--- src/rtl/ternary_dense_acc_pkg.sv ---
// Shared definitions for the dense-layer-1 ternary accumulator.
// Holds the weight codes, the FSM state type and the weight decoder.
package ternary_pkg;

  localparam logic [1:0] W_ZERO = 2'b00;
  localparam logic [1:0] W_POS  = 2'b01;
  localparam logic [1:0] W_NEG  = 2'b11;
  localparam logic [1:0] W_RSVD = 2'b10;

  typedef enum logic {
    RUN = 1'b0,
    OUT = 1'b1
  } state_t;

  // The reserved code decodes to zero, the same as W_ZERO.
  function automatic logic signed [1:0] ternary_decode(input logic [1:0] code);
    logic signed [1:0] w;
    case (code)
      W_POS:   w = 2'sb01;
      W_NEG:   w = 2'sb11;
      default: w = 2'sb00;
    endcase
    return w;
  endfunction

endpackage

--- src/rtl/ternary_dense_acc_if.sv ---
// Bundles the activation stream, the weight-ROM port and the result stream.
// The master modport is the accumulator side; the slave is its environment.
interface ternary_dense_acc_if #(
  parameter int D1_BW_A     = 8,
  parameter int D1_BW_W     = 2,
  parameter int LOG2_D1_CYC = 9
) ();
  localparam int ACC_W = D1_BW_A + LOG2_D1_CYC + 1;

  logic signed [D1_BW_A-1:0] in_data;
  logic                      in_valid;
  logic                      in_ready;
  logic [LOG2_D1_CYC-1:0]    d1_cntr;
  logic [D1_BW_W-1:0]        dw_1;
  logic signed [ACC_W-1:0]   out_data;
  logic                      out_valid;
  logic                      out_ready;

  modport master (
    input  in_data, in_valid, dw_1, out_ready,
    output in_ready, d1_cntr, out_data, out_valid
  );

  modport slave (
    output in_data, in_valid, dw_1, out_ready,
    input  in_ready, d1_cntr, out_data, out_valid
  );
endinterface

--- src/rtl/ternary_dense_acc_term.sv ---
// Combinational product of one signed activation and one ternary weight code,
// sign-extended to the accumulator width.
module ternary_term
  import ternary_pkg::*;
#(
  parameter int D1_BW_A = 8,
  parameter int D1_BW_W = 2,
  parameter int ACC_W   = 18
) (
  input  logic signed [D1_BW_A-1:0] in_data,
  input  logic [D1_BW_W-1:0]        dw,
  output logic signed [ACC_W-1:0]   term
);

  logic signed [ACC_W-1:0] ext;
  logic signed [1:0]       w;

  // Negation happens after widening, so the most negative activation negates exactly.
  assign ext = ACC_W'(in_data);
  assign w   = ternary_decode(dw);

  always_comb begin
    term = '0;
    if (w == 2'sb01) begin
      term = ext;
    end else if (w == 2'sb11) begin
      term = -ext;
    end
  end

endmodule

--- src/rtl/ternary_dense_acc.sv ---
// Streams activations against ROM weights and emits one dot product per frame.
// Optional macro D1_RELU_EN clamps negative frame results to zero.
module ternary_dense_acc
  import ternary_pkg::*;
#(
  parameter int D1_BW_A     = 8,
  parameter int D1_BW_W     = 2,
  parameter int LOG2_D1_CYC = 9,
  parameter int D1_CYC      = 512
) (
  input  logic                clk,
  input  logic                rst_n,
  ternary_dense_acc_if.master bus
);

  localparam int ACC_W = D1_BW_A + LOG2_D1_CYC + 1;
  localparam logic [LOG2_D1_CYC-1:0] LAST_ADDR = LOG2_D1_CYC'(D1_CYC - 1);

  state_t                   state_q, state_d;
  logic [LOG2_D1_CYC-1:0]   cntr_q, cntr_d;
  logic signed [ACC_W-1:0]  acc_q, acc_d;
  logic signed [ACC_W-1:0]  out_data_q, out_data_d;
  logic                     out_valid_q, out_valid_d;

  logic signed [ACC_W-1:0]  term;
  logic signed [ACC_W-1:0]  sum;
  logic signed [ACC_W-1:0]  result;
  logic                     in_ready;
  logic                     beat;

  ternary_term #(
    .D1_BW_A (D1_BW_A),
    .D1_BW_W (D1_BW_W),
    .ACC_W   (ACC_W)
  ) u_term (
    .in_data (bus.in_data),
    .dw      (bus.dw_1),
    .term    (term)
  );

  assign in_ready = (state_q == RUN);
  assign beat     = bus.in_valid & in_ready;
  assign sum      = acc_q + term;

`ifdef D1_RELU_EN
  assign result = sum[ACC_W-1] ? '0 : sum;
`else
  assign result = sum;
`endif

  always_comb begin
    state_d     = state_q;
    cntr_d      = cntr_q;
    acc_d       = acc_q;
    out_data_d  = out_data_q;
    out_valid_d = out_valid_q;
    case (state_q)
      RUN: begin
        if (beat) begin
          if (cntr_q == LAST_ADDR) begin
            out_data_d  = result;
            out_valid_d = 1'b1;
            acc_d       = '0;
            cntr_d      = '0;
            state_d     = OUT;
          end else begin
            acc_d  = sum;
            cntr_d = cntr_q + 1'b1;
          end
        end
      end
      OUT: begin
        if (bus.out_ready) begin
          out_valid_d = 1'b0;
          state_d     = RUN;
        end
      end
      default: state_d = RUN;
    endcase
  end

  always_ff @(posedge clk or negedge rst_n) begin
    if (!rst_n) begin
      state_q     <= RUN;
      cntr_q      <= '0;
      acc_q       <= '0;
      out_data_q  <= '0;
      out_valid_q <= 1'b0;
    end else begin
      state_q     <= state_d;
      cntr_q      <= cntr_d;
      acc_q       <= acc_d;
      out_data_q  <= out_data_d;
      out_valid_q <= out_valid_d;
    end
  end

  assign bus.in_ready  = in_ready;
  assign bus.d1_cntr   = cntr_q;
  assign bus.out_data  = out_data_q;
  assign bus.out_valid = out_valid_q;

endmodule

--- src/flat_wrapper.sv ---
// flat-port wrapper written by rule: the top's interface ports become plain ports
module ternary_dense_acc_flat import ternary_pkg::*;
#(
  parameter int D1_BW_A     = 8,
  parameter int D1_BW_W     = 2,
  parameter int LOG2_D1_CYC = 9,
  parameter int D1_CYC      = 512
)
  (clk, rst_n, bus_in_data, bus_in_valid, bus_dw_1, bus_out_ready, bus_in_ready, bus_d1_cntr, bus_out_data, bus_out_valid);
  ternary_dense_acc_if #(.D1_BW_A(D1_BW_A), .D1_BW_W(D1_BW_W), .LOG2_D1_CYC(LOG2_D1_CYC)) bus_i ();
  input  logic clk;
  input  logic rst_n;
  input wire logic [$bits(bus_i.in_data)-1:0] bus_in_data;
  input wire logic [$bits(bus_i.in_valid)-1:0] bus_in_valid;
  input wire logic [$bits(bus_i.dw_1)-1:0] bus_dw_1;
  input wire logic [$bits(bus_i.out_ready)-1:0] bus_out_ready;
  output wire logic [$bits(bus_i.in_ready)-1:0] bus_in_ready;
  output wire logic [$bits(bus_i.d1_cntr)-1:0] bus_d1_cntr;
  output wire logic [$bits(bus_i.out_data)-1:0] bus_out_data;
  output wire logic [$bits(bus_i.out_valid)-1:0] bus_out_valid;
  assign bus_i.in_data = bus_in_data;
  assign bus_i.in_valid = bus_in_valid;
  assign bus_i.dw_1 = bus_dw_1;
  assign bus_i.out_ready = bus_out_ready;
  assign bus_in_ready = bus_i.in_ready;
  assign bus_d1_cntr = bus_i.d1_cntr;
  assign bus_out_data = bus_i.out_data;
  assign bus_out_valid = bus_i.out_valid;
  ternary_dense_acc #(.D1_BW_A(D1_BW_A), .D1_BW_W(D1_BW_W), .LOG2_D1_CYC(LOG2_D1_CYC), .D1_CYC(D1_CYC)) u_core (.clk(clk), .rst_n(rst_n), .bus(bus_i));
endmodule
--- config.mk ---
export PLATFORM = ihp-sg13g2
export DESIGN_NAME = ternary_dense_acc_flat
export DESIGN_NICKNAME = d
export VERILOG_FILES = /design/src/rtl/ternary_dense_acc_pkg.sv /design/src/rtl/ternary_dense_acc_if.sv /design/src/rtl/ternary_dense_acc_term.sv /design/src/rtl/ternary_dense_acc.sv /design/src/flat_wrapper.sv
export SDC_FILE = /design/constraint.sdc
export NUM_CORES = 1
export LEC_CHECK = 0
export ABC_AREA = 1
export BUFFER_PORTS_ARGS = -buffer_cell sg13g2_buf_2
export CAP_MARGIN = 20
export CELL_PAD_IN_SITES_DETAIL_PLACEMENT = 0
export CELL_PAD_IN_SITES_GLOBAL_PLACEMENT = 1
export CORE_UTILIZATION = 45
export DETAILED_ROUTE_END_ITERATION = 8
export PLACE_DENSITY_LB_ADDON = 0.12
export SLEW_MARGIN = 20
export SYNTH_ARGS = -nofsm -noshare
export SYNTH_HDL_FRONTEND = slang
export SYNTH_HIERARCHICAL = 1
export SYNTH_SLANG_ARGS = --single-unit
--- constraint.sdc ---
create_clock -name clk -period 2.4 [get_ports clk]
set_input_delay 0.12 -clock clk [delete_from_list [all_inputs] [get_ports clk]]
set_output_delay 0.12 -clock clk [all_outputs]
set_load 0.01 [all_outputs]
[Word-level counts from Yosys, hierarchy flattened]
Cells that the tools add are included.
Cells by class
  add/sub/neg operators: 3
  multiply operators: 0
  div/mod/pow operators: 0
  magnitude comparators: 0
  equality and inequality tests: 8
  shift operators: 0
  muxes and demuxes: 13
  bitwise gates (word level): 2
  reduce and logical (&&, ||, !) cells: 3
Operator list (count)
  $mux 18: 3
  $add 18x18->18: 1
  $neg 8->18: 1
  $add 9x1->9 const B: 1
  $eq 9x9->1 const B: 1
  $mux 9: 1
  $mux 1: 6
  $ne 2x2->1 const B: 3
  $reduce_and 3->1: 2
  $eq 2x1->1 const B: 2
  $eq 2x2->1 const B: 2
  $pmux 1 s2: 2
  $pmux 2 s2: 1
  $reduce_and 2->1: 1
  $and 1x1->1: 1
  $not 1->1: 1
Storage, ports and cells
  register bits: 47
  latch bits: 0
  memory bits (writable): 0
  ROM bits: 0
  bits of input ports: 14
  output and inout bits: 29
  word-level logic and storage cells: 34
  memories: 0

[Logic depth before layout (Yosys ltp)]
Gate-level depths: netlist of the first run.
  depth in word-level cells: 7
  mapped depth: 26
  mapped depth without buffers: 25

[Cells and area by module]
Netlist of the first run, hierarchy kept.
Modules (own cells, without submodules)
  ternary_dense_acc: instances 1, cells an instance 297, area an instance 4536.0 sq um, seq. area each 2302.5 sq um
  ternary_term: instances 1, cells an instance 52, area an instance 431.8 sq um, seq. area each 0.0 sq um

[Worst setup path before layout of the first run]
OpenSTA, ideal clock, no wires.
  path kind: input -> register
  start: in bus_dw_1[1]
  end: reg u_core.acc_q[17]
  library setup time: 117 ps
  data arrival time: 1816 ps
  data required time: 2283 ps
  slack: 467 ps
  cell stages on the path: 26
  path buffers: 1
  cell sequence: buf_1 -> inv_1 -> nor2_1 -> o21ai_1 -> a21oi_1 -> xor2_1 -> nand2_1 -> nand2_2 -> nand2_2 -> nand3_1 -> nand3_1 -> nand2_1 -> nand3_1 -> nand2_2 -> nand2_2 -> nand2_2 -> nand2_2 -> nand2_2 -> nand2_2 -> nand2_2 -> nand3_1 -> nand2_2 -> nand2_1 -> nand2_2 -> nand3_1 -> nand2_1
Between the ends
  longest elaborated chain between the ends: 7
  elaborated cells between the ends (all ways): 9
  those cells by class: add/sub (1); eq/ne (4); mux (4)
Ends and longest elaborated chain
  start, declared: line flat_wrapper.sv:15  | input wire logic [$bits(bus_i.dw_1)-1:0] bus_dw_1;
  $eq 2x2->1 / $eq 2x1->1 (equally long branches): line ternary_dense_acc_pkg.sv:18  | case (code)
  $pmux 2 s2 *: line ternary_dense_acc_pkg.sv:18
  $eq 2x1->1: line ternary_dense_acc_term.sv:26  | end else if (w == 2'sb11) begin
  $mux 18: line ternary_dense_acc_term.sv:26
  $mux 18 *: line ternary_dense_acc_term.sv:24  | if (w == 2'sb01) begin
  named net u_core.term[2]: line ternary_dense_acc.sv:25  | logic signed [ACC_W-1:0] term;
  $add 18x18->18 *: line ternary_dense_acc.sv:43  | assign sum = acc_q + term;
  $mux 18 *: line ternary_dense_acc.sv:60  | if (cntr_q == LAST_ADDR) begin
  end signal, assigned: line ternary_dense_acc.sv:86  | acc_q <= '0;
  end signal, assigned: line ternary_dense_acc.sv:92  | acc_q <= acc_d;
  end, declared: line ternary_dense_acc.sv:21  | logic signed [ACC_W-1:0] acc_q, acc_d;
Mark *: on every way through the listed nets, which the timed path passes. The rest lies on a longest branch.
A chain may end at the register's enable or synchronous reset.

[Worst setup path in the final report of the first run]
  start: in bus_in_data[0]
  end: reg u_core.out_data_q[17] (netlist: u_core/bus.out_data[17])
Between the ends
  longest elaborated chain between the ends: 4
Ends and longest elaborated chain
  start, declared: line flat_wrapper.sv:13  | input wire logic [$bits(bus_i.in_data)-1:0] bus_in_data;
  $neg 8->18: line ternary_dense_acc_term.sv:27  | term = -ext;
  $mux 18: line ternary_dense_acc_term.sv:26
  $mux 18: line ternary_dense_acc_term.sv:24
  named net u_core.term[8]: line ternary_dense_acc.sv:25
  $add 18x18->18: line ternary_dense_acc.sv:43
  end signal, assigned: line ternary_dense_acc.sv:93  | out_data_q <= out_data_d;
  end, declared: line ternary_dense_acc.sv:22  | logic signed [ACC_W-1:0] out_data_q, out_data_d;
The timed path passes the listed nets, and every way through them passes these cells.

==> impl_results.md, run 1 <==
* Yosys Warn Count at 5
* Post-synth top area share at a little under half
* Bufs and invs on worst path at 3
* RSZ-0062 raised after global routing: no
* 1st-iter DRT viols at 92
* CP peak stage delay at about 0.15 ns
* Worst hold path class: input pin to flip-flop
* Vias per cell at 5.46
* Row count at 27
* Root Buffer: buf_4
* Setup crit end kind: flip-flop
* Worst-path cell with the longest stage delay: nand3_1
* Final min period at slightly below 2 ns
* Die area at 19600 µm²
* Setup TNS at 0 ns
* Post-CTS Setup Inserts at 0
* Dominant cells by area after synthesis: dfrbpq_1 46%, nand2_1 9.9%, inv_1 5.1%
* Diodes inserted at 0
* Tap Cells at 0
* # fillers at ~650
* CP Depth at 26
* HP Start: bus_out_ready
* Metal4 wire length at about 41 µm
* Routed Antenna Nets at 0
* Gr usage total at a little over 6%
* DP HPWL at 6750 µm
* Status: completed
* Worst slew pin tran at ~0.31 ns
* Post-Syn Area at approximately 5000 µm²
* Cells after Synth at about 350
* Placed Area at ~5400 µm²
* Final Hold Viols at 0
* Vias in the first global route at between 2000 and 2500
* Syn avg cell area at 14.2 µm²
* NumNets Final at 420
* Fmax at 515 MHz
* P_sw at between 0.6 and 0.7 mW
* Critical path peak fanout at 8
* Post-synth top flop: dfrbpq_1
* Yosys top cell by area: dfrbpq_1
* PD cells at 440 nW/µm²
* Area Overhead vs Synth at 11.0%
* Max-fanout violation count at 0
* Sw frac at approximately 28%
* Int Power at 1.75 mW
* Slew headroom at 87.4%
* Setup ws final at about 0.46 ns
* WL final at between 8000 and 9000 µm
* H-tree depth at 3
* Most frequent CP cell: nand2_2
* Highest Signal Layer: Metal4
* Final Power at ~2.4 mW
* Worst Reg-to-Reg Cells at 22
* R2R Path Start: u_core/acc_q[0]
* WS Path Type: input pin to flip-flop
* Width of the chip at 140 µm
* Core area at 10700 µm²
* CTS tree: built
* Yosys cell types at 23
* Drt drc at 0
* Post-route design area at roughly 5500 µm²
* Starting Density at a little under half
* Startpoint Class: input pin
* # IOs at 43
* Post_cts resized at 0
* Reg power frac at 57.9%
* Cell family with most CP delay: simple AND/OR/NAND/NOR gates
* First-pass GRT wire length at around 14000 µm
* CTS max path bufs at 2
* Largest net degree at the start of global routing at 9
* Tcrit/Tclk final at about four fifths
* # port buffers at 42
* Proportion of layout cells with a drive suffix above 1 at approximately 17%
* Pins Over Slew Limit at 0
* Final setup vio count at 0
* TritonCTS Sinks at between 40 and 50
* Die Span Y at roughly 140 µm
* CP arrival at a little over 2 ns
* Reg-to-reg endpoint: u_core/bus.out_data[17]
* Clock Skew at 0.00538 ns
* Via count at around 2200
* Most common cell after layout, fill and taps aside: nand2_1
* Clk Latency, worst-skew pair at 0.23 ns
* Clock share of power at 12.7%
* Required @ worst endpoint at 2.51 ns
* Wl on Metal2 at ~4400 µm
* Cts bufs inserted at 9
* Dpl ws at 0.227 ns
* TritonRoute pass-1 iters at 4
* Worst R2R Setup Slack at between 0.5 and 0.6 ns
* Count of maximum capacitance violations at 0
* Hold Buf Count CTS at 0
* Syn_nets at 363
* Hold_ws at 0.0464 ns
* Metal3 WL post-DR at between 3000 and 4000 µm
* RD Place Congestion at between 0.5 and 0.6
* VDD IR-drop max at between 7 and 8 mV
* Hold EP: u_core/state_q
* Hold path depth at 2
* Gate power share at 29.3%
* Most frequent cells in the layout: 68 x nand2_1, 48 x inv_1, 47 x dfrbpq_1, 43 x buf_2, 27 x o21ai_1
* Leak pwr at between 300 and 400 nW
* #FFs+latches synth at 47
* Clock transition at path regs at approximately 0.05 ns
* Overflow after GRT at 0
* DR WL/cell at between 20 and 25 µm
* Seq/Total Area, Yosys at 46.3%
* Initial antenna violation count at 0
## logic make-up (layout without fill, tap and decap cells)
family                 Yosys count  in the layout  synth area share (%)
AND/OR/NAND/NOR                162            162                  27.1
buffers and inverters           61            117                  7.23
flip-flops                      47             47                  46.3
AO/OA/AOI/OAI                   45             45                  8.55
XOR/XNOR                        23             23                  6.72
multiplexers                    11             11                  4.02
## sequential cells by signal (all words and copies together) (netlist names)
name and cells:
u_core/acc_q 18, u_core/bus.out_data 18, u_core/bus.d1_cntr 9, u_core/bus.out_valid 1, u_core/state_q 1
## power by group through the flow
stage	combinational (mW)	sequential, mW	clock (mW)
finish	0.712	1.40	0.309
CTS	0.717	1.41	0.319
global placement	0.711	1.42	0
detailed placement	0.713	1.42	0
floorplan	0.537	1.41	0
global route	0.816	1.42	0.353
## layer usage
| metal | global-route usage [%] | up-vias |
|---|---|---|
| Metal3 | 10.3 | 12 |
| Metal4 | 0 | 0 |
| Metal1 | - | 1245 |
| Metal2 | 14.6 | 953 |
| Metal5 | 0 | - |
## area by class of cell
| class | count | area, µm² | share of cell area, % |
|---|---|---|---|
| Sequential cell | 47 | 2300 | 41.8 |
| Clock inverter | 1 | 5.44 | 0.0987 |
| Multi-Input combinational cell | 241 | 2310 | 41.8 |
| Timing Repair Buffer | 60 | 513 | 9.31 |
| Clock buffer | 9 | 131 | 2.37 |
| Inverter | 47 | 256 | 4.64 |
## synthesized netlist by cell type, types with 3 or more instances
| cell | count |
|---|---|
| nor2_1 | 24 |
| a21o_1 | 3 |
| o21ai_1 | 27 |
| nand3_1 | 23 |
| inv_1 | 47 |
| buf_1 | 13 |
| and3_1 | 3 |
| nor2_2 | 3 |
| xnor2_1 | 10 |
| nor3_1 | 7 |
| nand2b_1 | 11 |
| nand2_1 | 68 |
| mux2_1 | 11 |
| xor2_1 | 13 |
| nand2_2 | 13 |
| a21oi_1 | 14 |
| dfrbpq_1 | 47 |
| nor2b_1 | 7 |
## through the flow
step / util (%) / instances
after global placement: 50.4 / 395
after floorplan: - / 349
final: 51.6 / 405
after CTS: 51.6 / 405
after global routing: 51.6 / 405
after detailed placement: 50.4 / 395
## how the worst max path moves through the flow
stage                              end      startpoint  slack [ns]
2_1_floorplan         u_core/acc_q[17]     bus_dw_1[1]        0.47
3_3_place_gp          u_core/acc_q[17]  bus_in_data[0]        0.23
3_5_place_dp   u_core/bus.out_data[17]  bus_in_data[0]        0.23
4_1_cts               u_core/acc_q[17]  bus_in_data[0]        0.46
5_1_grt               u_core/acc_q[16]  bus_in_data[0]        0.19
6_report       u_core/bus.out_data[17]  bus_in_data[0]        0.46
Note: power is estimated with default switching activity, not from simulation.
==> inputs of run 2 (changes only) <==
- CORE_UTILIZATION: 45 -> 40
- clock period: 2.4 -> 1.75 ns (I/O delays scaled with it)
==> run 2 against run 1 <==
  * The flow now finishes with violations (negative setup slack)
  * Die area is 9.3% higher
  * Combinational power is 70% higher
  * Power is 47% higher
  * Clock skew about the same
  * Sequential share of layout area decreased by 4.9 points
  * Critical path type unchanged
==> impl_results.md, run 2 (same netlist as run 1, synthesis figures left out) <==
* Status: complete, but fails checks (was completed)
* Failing checks: negative setup slack
* Largest net degree at the start of global routing at 9 (unchanged)
* NumNets Final at 509 (was 420)
* Worst slew pin tran at 0.236 ns (was 0.315 ns)
* WL final at 9200 µm (was 8290 µm)
* Placed instance count at 469 (was 395)
* Most common cell after layout, fill and taps aside: buf_1 (was nand2_1)
* Clock Skew at 0.00519 ns (was 0.00538 ns)
* H-tree depth at 3 (unchanged)
* Final Power at 3.56 mW (was 2.43 mW)
* Area Overhead vs Synth at 25.9% (was 11.0%)
* Width of the chip at 146 µm (was 140 µm)
* Clock transition at path regs at 0.05 ns (about the same)
* Final min period at between 1.5 and 2 ns
* Via count at 2542 (was 2210)
* Final Hold Viols at 0 (unchanged)
* Overflow after GRT at 0 (unchanged)
* Routed Antenna Nets at 0 (unchanged)
* Clk Latency, worst-skew pair at 0.23 ns (about the same)
* Worst path cell trace: buf_2 > inv_8 > nor2_2 > o21ai_1 > a21oi_2 > xor2_1 > nand2_1 > nand2_2 > nand2_2 > nand3_1 > nand3_1 > nand2_2 > nand3_1 > nand2_2 > nand2_2 > nand3_1 > nand3_1 > nand2b_1 > nand3b_1 > nand2_2 > nand2_2 > nand2b_1 > nand3_1 > nand2_1
* RSZ-0062 raised after global routing: yes (was no)
* Root Buffer: buf_4 (unchanged)
* WS Path Type: input pin to flip-flop (unchanged)
* GR Util Metal2 at 16.0% (was 14.6%)
* Diodes inserted at 0 (unchanged)
* RD Place Congestion at 0.491 (was 0.500)
* Starting Density at 40.9% (was 46.5%)
* TritonCTS Sinks at 47 (unchanged)
* Leak pwr at 392 nW (was 343 nW)
* Drt drc at 0 (unchanged)
* Tap Cells at 0 (unchanged)
* CTS max path bufs at 2 (unchanged)
* CP arrival at 1.88 ns (was 2.05 ns)
* # port buffers at 42 (unchanged)
* Core area at 12200 µm² (was 10700 µm²)
* Fmax at 569 MHz
* Grt Metal3 use at 9.55% (was 10.3%)
* Critical path peak fanout at 5 (was 8)
* Startpoint Class: input pin (unchanged)
* Initial antenna violation count at 0 (unchanged)
* # fillers at 751 (was 652)
* Required @ worst endpoint at 1.87 ns (was 2.51 ns)
* GR peak layer: Metal2 (unchanged)
* CTS tree: built (unchanged)
* Gr usage total at 6.20% (was 6.11%)
* Most frequent CP cell: nand2_2 (unchanged)
* Worst hold path class: input pin to asynchronous set/reset pin (was input pin to flip-flop)
* Pins Over Slew Limit at 0 (unchanged)
* Tcrit/Tclk final at 100%
* Proportion of layout cells with a drive suffix above 1 at 18.4% (was 17.0%)
* Final setup vio count at 3 (was 0)
* Hold_ws at 0.0727 ns (was 0.0464 ns)
* DP HPWL at 7330 µm (was 6750 µm)
* Post-route design area at 6250 µm² (was 5510 µm²)
* Max-fanout violation count at 0 (unchanged)
* Vias per cell at 5.15 (was 5.46)
* Slew headroom at 90.6% (was 87.4%)
* Setup crit end kind: flip-flop (unchanged)
* Placed Area at 5970 µm² (was 5380 µm²)
* Vias in the first global route at 2652 (was 2375)
* PD cells at 569 nW/µm² (was 440 nW/µm²)
* Die Span Y at 146 µm (was 140 µm)
* DR WL/cell at 18.6 µm (was 20.5 µm)
* VDD IR-drop max at 7.42 mV (was 7.40 mV)
* CP peak stage delay at 0.14 ns (was 0.15 ns)
* Non-Filler Instances at 494 (was 405)
* Count of maximum capacitance violations at 0 (unchanged)
* 1st-iter DRT viols at 146 (was 92)
* Cts bufs inserted at 9 (unchanged)
* Global Route Metal4 Usage at 0% (unchanged)
* Die area at 21400 µm² (was 19600 µm²)
* Worst-path cell with the longest stage delay: xor2_1 (was nand3_1)
* # IOs at 43 (unchanged)
* Setup ws final at -0.00615 ns (was 0.458 ns)
* Most frequent cells in the layout: 101 x buf_1, 63 x nand2_1, 47 x buf_2, 45 x inv_1, 45 x dfrbpq_1 (was 68 x nand2_1, 48 x inv_1, 47 x dfrbpq_1, 43 x buf_2, 27 x o21ai_1)
* TritonRoute pass-1 iters at 4 (unchanged)
* First-pass GRT wire length at 15300 µm (was 13900 µm)
* Row count at 29 (was 27)
[run 2: cell count changes in the layout (fill, tap and decap cells not counted), sizes merged]
cell         delta
buf            +88
dlygate4sd3     +1
[run 2: routing by layer]
layer / vias up / wire (µm)
Metal5: - / 0
Metal4: 0 / 110
Metal3: 26 / 4040
Metal2: 1096 / 5060
Metal1: 1420 / -
[run 2: worst paths after layout]
kind / from / to / slack (ns) / cells after the start
min in group clk: bus_in_valid / u_core/bus.d1_cntr[0] / 0.10 / 3
min: rst_n / u_core/bus.out_data[15] / 0.07 / 1
max in group asynchronous: rst_n / u_core/acc_q[8] / 1.13 / 3
min reg2reg: u_core/bus.out_data[2] / u_core/bus.out_data[2] / 0.29 / 2
max: bus_dw_1[1] / u_core/acc_q[16] / -0.006 / 24
max reg2reg: u_core/acc_q[1] / u_core/acc_q[16] / 0 / 20
[run 2: metrics by stage]
step                      utilization [%]  setup slack (ns)  setup TNS (ns)
after floorplan                         -           -0.0112         -0.0209
after global placement               49.1            -0.201           -1.56
after detailed placement             49.1            -0.245           -2.03
after CTS                            50.5           0.00459               0
after global routing                 51.4            -0.236           -1.79
final                                51.4          -0.00615         -0.0133
[run 2: critical path: cells and delay by family]
family / cells / cell delay (ns)
AND/OR/NAND/NOR: 19 / 1.36
AO/OA/AOI/OAI: 2 / 0.18
buffers and inverters: 2 / 0.14
XOR/XNOR: 1 / 0.14
[run 2: where the power goes]
part	internal, mW	total [mW]	switching [mW]
Sequential	1.81	1.93	0.127
Clock	0.191	0.413	0.222
Combinational	0.567	1.21	0.647
Total	2.56	3.56	0.996
[run 2: layout make-up]
type	instances	area, µm²	area share, %
multi-input combinational	241	2360	37.8
sequential	47	2310	36.9
timing repair buffer	149	1180	18.8
inverter	47	272	4.35
clock buffer	9	131	2.09
clock inverter	1	5.44	0.0871
[run 2: repair_timing]
| action | in CTS | in global routing |
|---|---|---|
| hold buffers | 1 | 0 |
| resized for setup | 2 | 6 |
| endpoints found under the hold margin | 1 | 0 |
| setup endpoints to repair | 4 | 12 |
| gates cloned | 0 | 0 |
| setup buffers | 1 | 14 |
| pin swaps | 1 | 17 |
==> inputs of run 3 (changes only) <==
==> constraint.sdc (replaced) <==
create_clock -name clk -period 1.75 [get_ports clk]
set_input_delay 0.2625 -clock clk [delete_from_list [all_inputs] [get_ports clk]]
set_output_delay 0.2625 -clock clk [all_outputs]
set_load 0.01 [all_outputs]
==> run 3 against run 2 <==
  * The flow still finishes with violations (negative setup slack)
  * Critical path depth rose by 1
  * Combinational power rose by 13%
  * Clock-buffer cell count did not move
  * First-iteration DRC count fell by 8.2%
  * Largest cell class unchanged
  * Largest power group unchanged
==> impl_results.md, run 3 (same netlist as run 1, synthesis figures left out) <==
* Placed instance count at 476 (was 469)
* Fmax at 503 MHz (was 569 MHz)
* Post-route design area at 6660 µm² (was 6250 µm²)
* Leak pwr at 379 nW (was 392 nW)
* 1st-iter DRT viols at 134 (was 146)
* Most frequent cells in the layout: 128 x buf_1, 57 x nand2_1, 51 x buf_2, 47 x dfrbpq_1, 45 x inv_1 (was 101 x buf_1, 63 x nand2_1, 47 x buf_2, 45 x inv_1, 45 x dfrbpq_1)
* Required @ worst endpoint at 1.86 ns (was 1.87 ns)
* Core area at 12200 µm² (unchanged)
* Clock transition at path regs at 0.05 ns (about the same)
* Largest net degree at the start of global routing at 9 (unchanged)
* NumNets Final at 544 (was 509)
* VDD IR-drop max at 8.35 mV (was 7.42 mV)
* Critical path peak fanout at 2 (was 5)
* PD cells at 558 nW/µm² (was 569 nW/µm²)
* Cts bufs inserted at 9 (unchanged)
* Die area at 21400 µm² (unchanged)
* Reg-to-reg endpoint: u_core/bus.out_data[16] (was u_core/acc_q[16])
* Row count at 29 (unchanged)
* Vias per cell at 5.12 (was 5.15)
* CTS tree: built (unchanged)
* WL final at 9950 µm (was 9200 µm)
* CTS max path bufs at 2 (unchanged)
* # IOs at 43 (unchanged)
* Placed Area at 6020 µm² (was 5970 µm²)
* Wl on Metal2 at 5230 µm (was 5060 µm)
* Proportion of layout cells with a drive suffix above 1 at 20.6% (was 18.4%)
* WS Path Type: input pin to flip-flop (unchanged)
* Status: complete, but fails checks (unchanged)
* Worst Reg-to-Reg Cells at 21 (was 20)
* Pins Over Slew Limit at 0 (unchanged)
* Worst R2R Setup Slack at -0.05 ns (was 0 ns)
* RSZ-0062 raised after global routing: yes (unchanged)
* Drt drc at 0 (unchanged)
* Setup ws final at -0.236 ns (was -0.00615 ns)
* H-tree depth at 3 (unchanged)
* Final setup vio count at 20 (was 3)
* Dpl ws at -0.436 ns (was -0.245 ns)
* TritonRoute pass-1 iters at 4 (unchanged)
* Starting Density at 40.9% (unchanged)
* CP arrival at 2.10 ns (was 1.88 ns)
* Count of maximum capacitance violations at 0 (unchanged)
* # port buffers at 42 (unchanged)
* Metal4 wire length at 486 µm (was 110 µm)
* R2R Path Start: u_core/acc_q[0] (was u_core/acc_q[1])
* Non-Filler Instances at 529 (was 494)
* Slew headroom at 90.6% (about the same)
* Hold Buf Count CTS at 0 (was 1)
* DP HPWL at 7270 µm (was 7330 µm)
* Tcrit/Tclk final at 114% (was 100%)
* Startpoint Class: input pin (unchanged)
* Most common cell after layout, fill and taps aside: buf_1 (unchanged)
* # fillers at 698 (was 751)
* CP endpoint: u_core/bus.out_data[16] (was u_core/acc_q[16])
* First-pass GRT wire length at 16700 µm (was 15300 µm)
* Die Span Y at 146 µm (unchanged)
* Diodes inserted at 0 (unchanged)
* Via count at 2711 (was 2542)
* Critical Path Start: bus_in_data[1] (was bus_dw_1[1])
* RD Place Congestion at 0.494 (was 0.491)
* Vias in the first global route at 2826 (was 2652)
* Overflow after GRT at 0 (unchanged)
* DR WL/cell at 18.8 µm (was 18.6 µm)
* Final Power at 3.72 mW (was 3.56 mW)
* Final Hold Viols at 0 (unchanged)
* Worst slew pin tran at 0.236 ns (about the same)
* Clk Latency, worst-skew pair at 0.23 ns (about the same)
* Setup crit end kind: flip-flop (unchanged)
* Worst hold path class: input pin to flip-flop (was input pin to asynchronous set/reset pin)
* Failing checks: negative setup slack (unchanged)
* Highest Signal Layer: Metal4 (unchanged)
* Area Overhead vs Synth at 34.1% (was 25.9%)
* Metal3 WL post-DR at 4230 µm (was 4040 µm)
* Max-fanout violation count at 0 (unchanged)
* Clock Skew at 0.00521 ns (was 0.00519 ns)
* Initial antenna violation count at 0 (unchanged)
* Routed Antenna Nets at 0 (unchanged)
* TritonCTS Sinks at 47 (unchanged)
* Final min period at 1.99 ns (was 1.76 ns)
* Root Buffer: buf_4 (unchanged)
* Width of the chip at 146 µm (unchanged)
* Gr usage total at 6.85% (was 6.20%)
* Tap Cells at 0 (unchanged)
[run 3: changes by cell type in the layout (fill, tap and decap cells not counted), moves of 2 or more]
cell / change
nor2_1: -2
dfrbpq_1: +2
nand2_1: -6
nor2_2: +2
buf_2: +4
buf_16: +2
a21oi_2: +2
buf_1: +27
nand2_2: +6
a21oi_1: -2
buf_8: +2
dfrbpq_2: -2
[run 3: layer usage]
layer   vias up  global-route usage, %
Metal5        -                      0
Metal2     1164                   17.5
Metal4        0                  0.583
Metal1     1493                      -
Metal3       54                   10.3
[run 3: what timing repair did]
action                     in CTS  in global routing
setup endpoints to repair      14                 26
pin swaps                      23                 14
setup buffers                  51                  9
gates resized for setup        20                 12
[run 3: per-stage QoR]
step | hold WS [ns] | setup TNS (ns) | utilization, %
floorplan | 0.282 | -0.928 | -
CTS | 0.156 | -0.436 | 54.6
finish | 0.168 | -2.56 | 54.8
detailed placement | 0.286 | -5.92 | 49.5
global route | 0.147 | -5.70 | 54.8
global placement | 0.281 | -5.15 | 49.5
[run 3: layout make-up]
class | instances | area (µm²) | share of cell area [%]
repair buffers | 184 | 1540 | 23.2
multi-input cells | 241 | 2410 | 36.2
flip-flops and latches | 47 | 2300 | 34.5
inverters | 47 | 272 | 4.08
clock buffers | 9 | 131 | 1.96
clock inverters | 1 | 5.44 | 0.0817
[run 3: power by group]
group	switching [mW]	internal, mW	total [mW]
logic	0.706	0.662	1.37
clock network	0.227	0.191	0.418
registers	0.130	1.80	1.93
[run 3: critical path, cell delays in order]
cell      delay, ns
buf_16         0.06
buf_8          0.07
and3_1         0.09
nor3_2         0.12
nor2_2         0.07
o21ai_1        0.11
buf_1          0.11
nand2_2        0.06
nand2_2        0.04
nand2_2        0.05
nand3_1        0.05
nand3_1        0.12
nand2_2        0.07
nand3_1        0.09
nand2_2        0.06
nand2_2        0.06
nand3_1        0.06
nand3_1        0.10
nand2b_1       0.07
nand3b_1       0.10
nand2_2        0.06
nand2_2        0.04
nand2b_1       0.05
nand3_1        0.08
nand2_1        0.05
[run 3: how the worst min path moves through the flow]
stage | from | end | depth (start not counted)
after floorplan | u_core/acc_q[17] | u_core/acc_q[17] | 2
after global placement | u_core/bus.d1_cntr[6] | u_core/bus.d1_cntr[6] | 1
after detailed placement | u_core/bus.d1_cntr[6] | u_core/bus.d1_cntr[6] | 1
after CTS | bus_out_ready | u_core/state_q | 2
after global routing | bus_out_ready | u_core/state_q | 2
final | bus_out_ready | u_core/state_q | 2
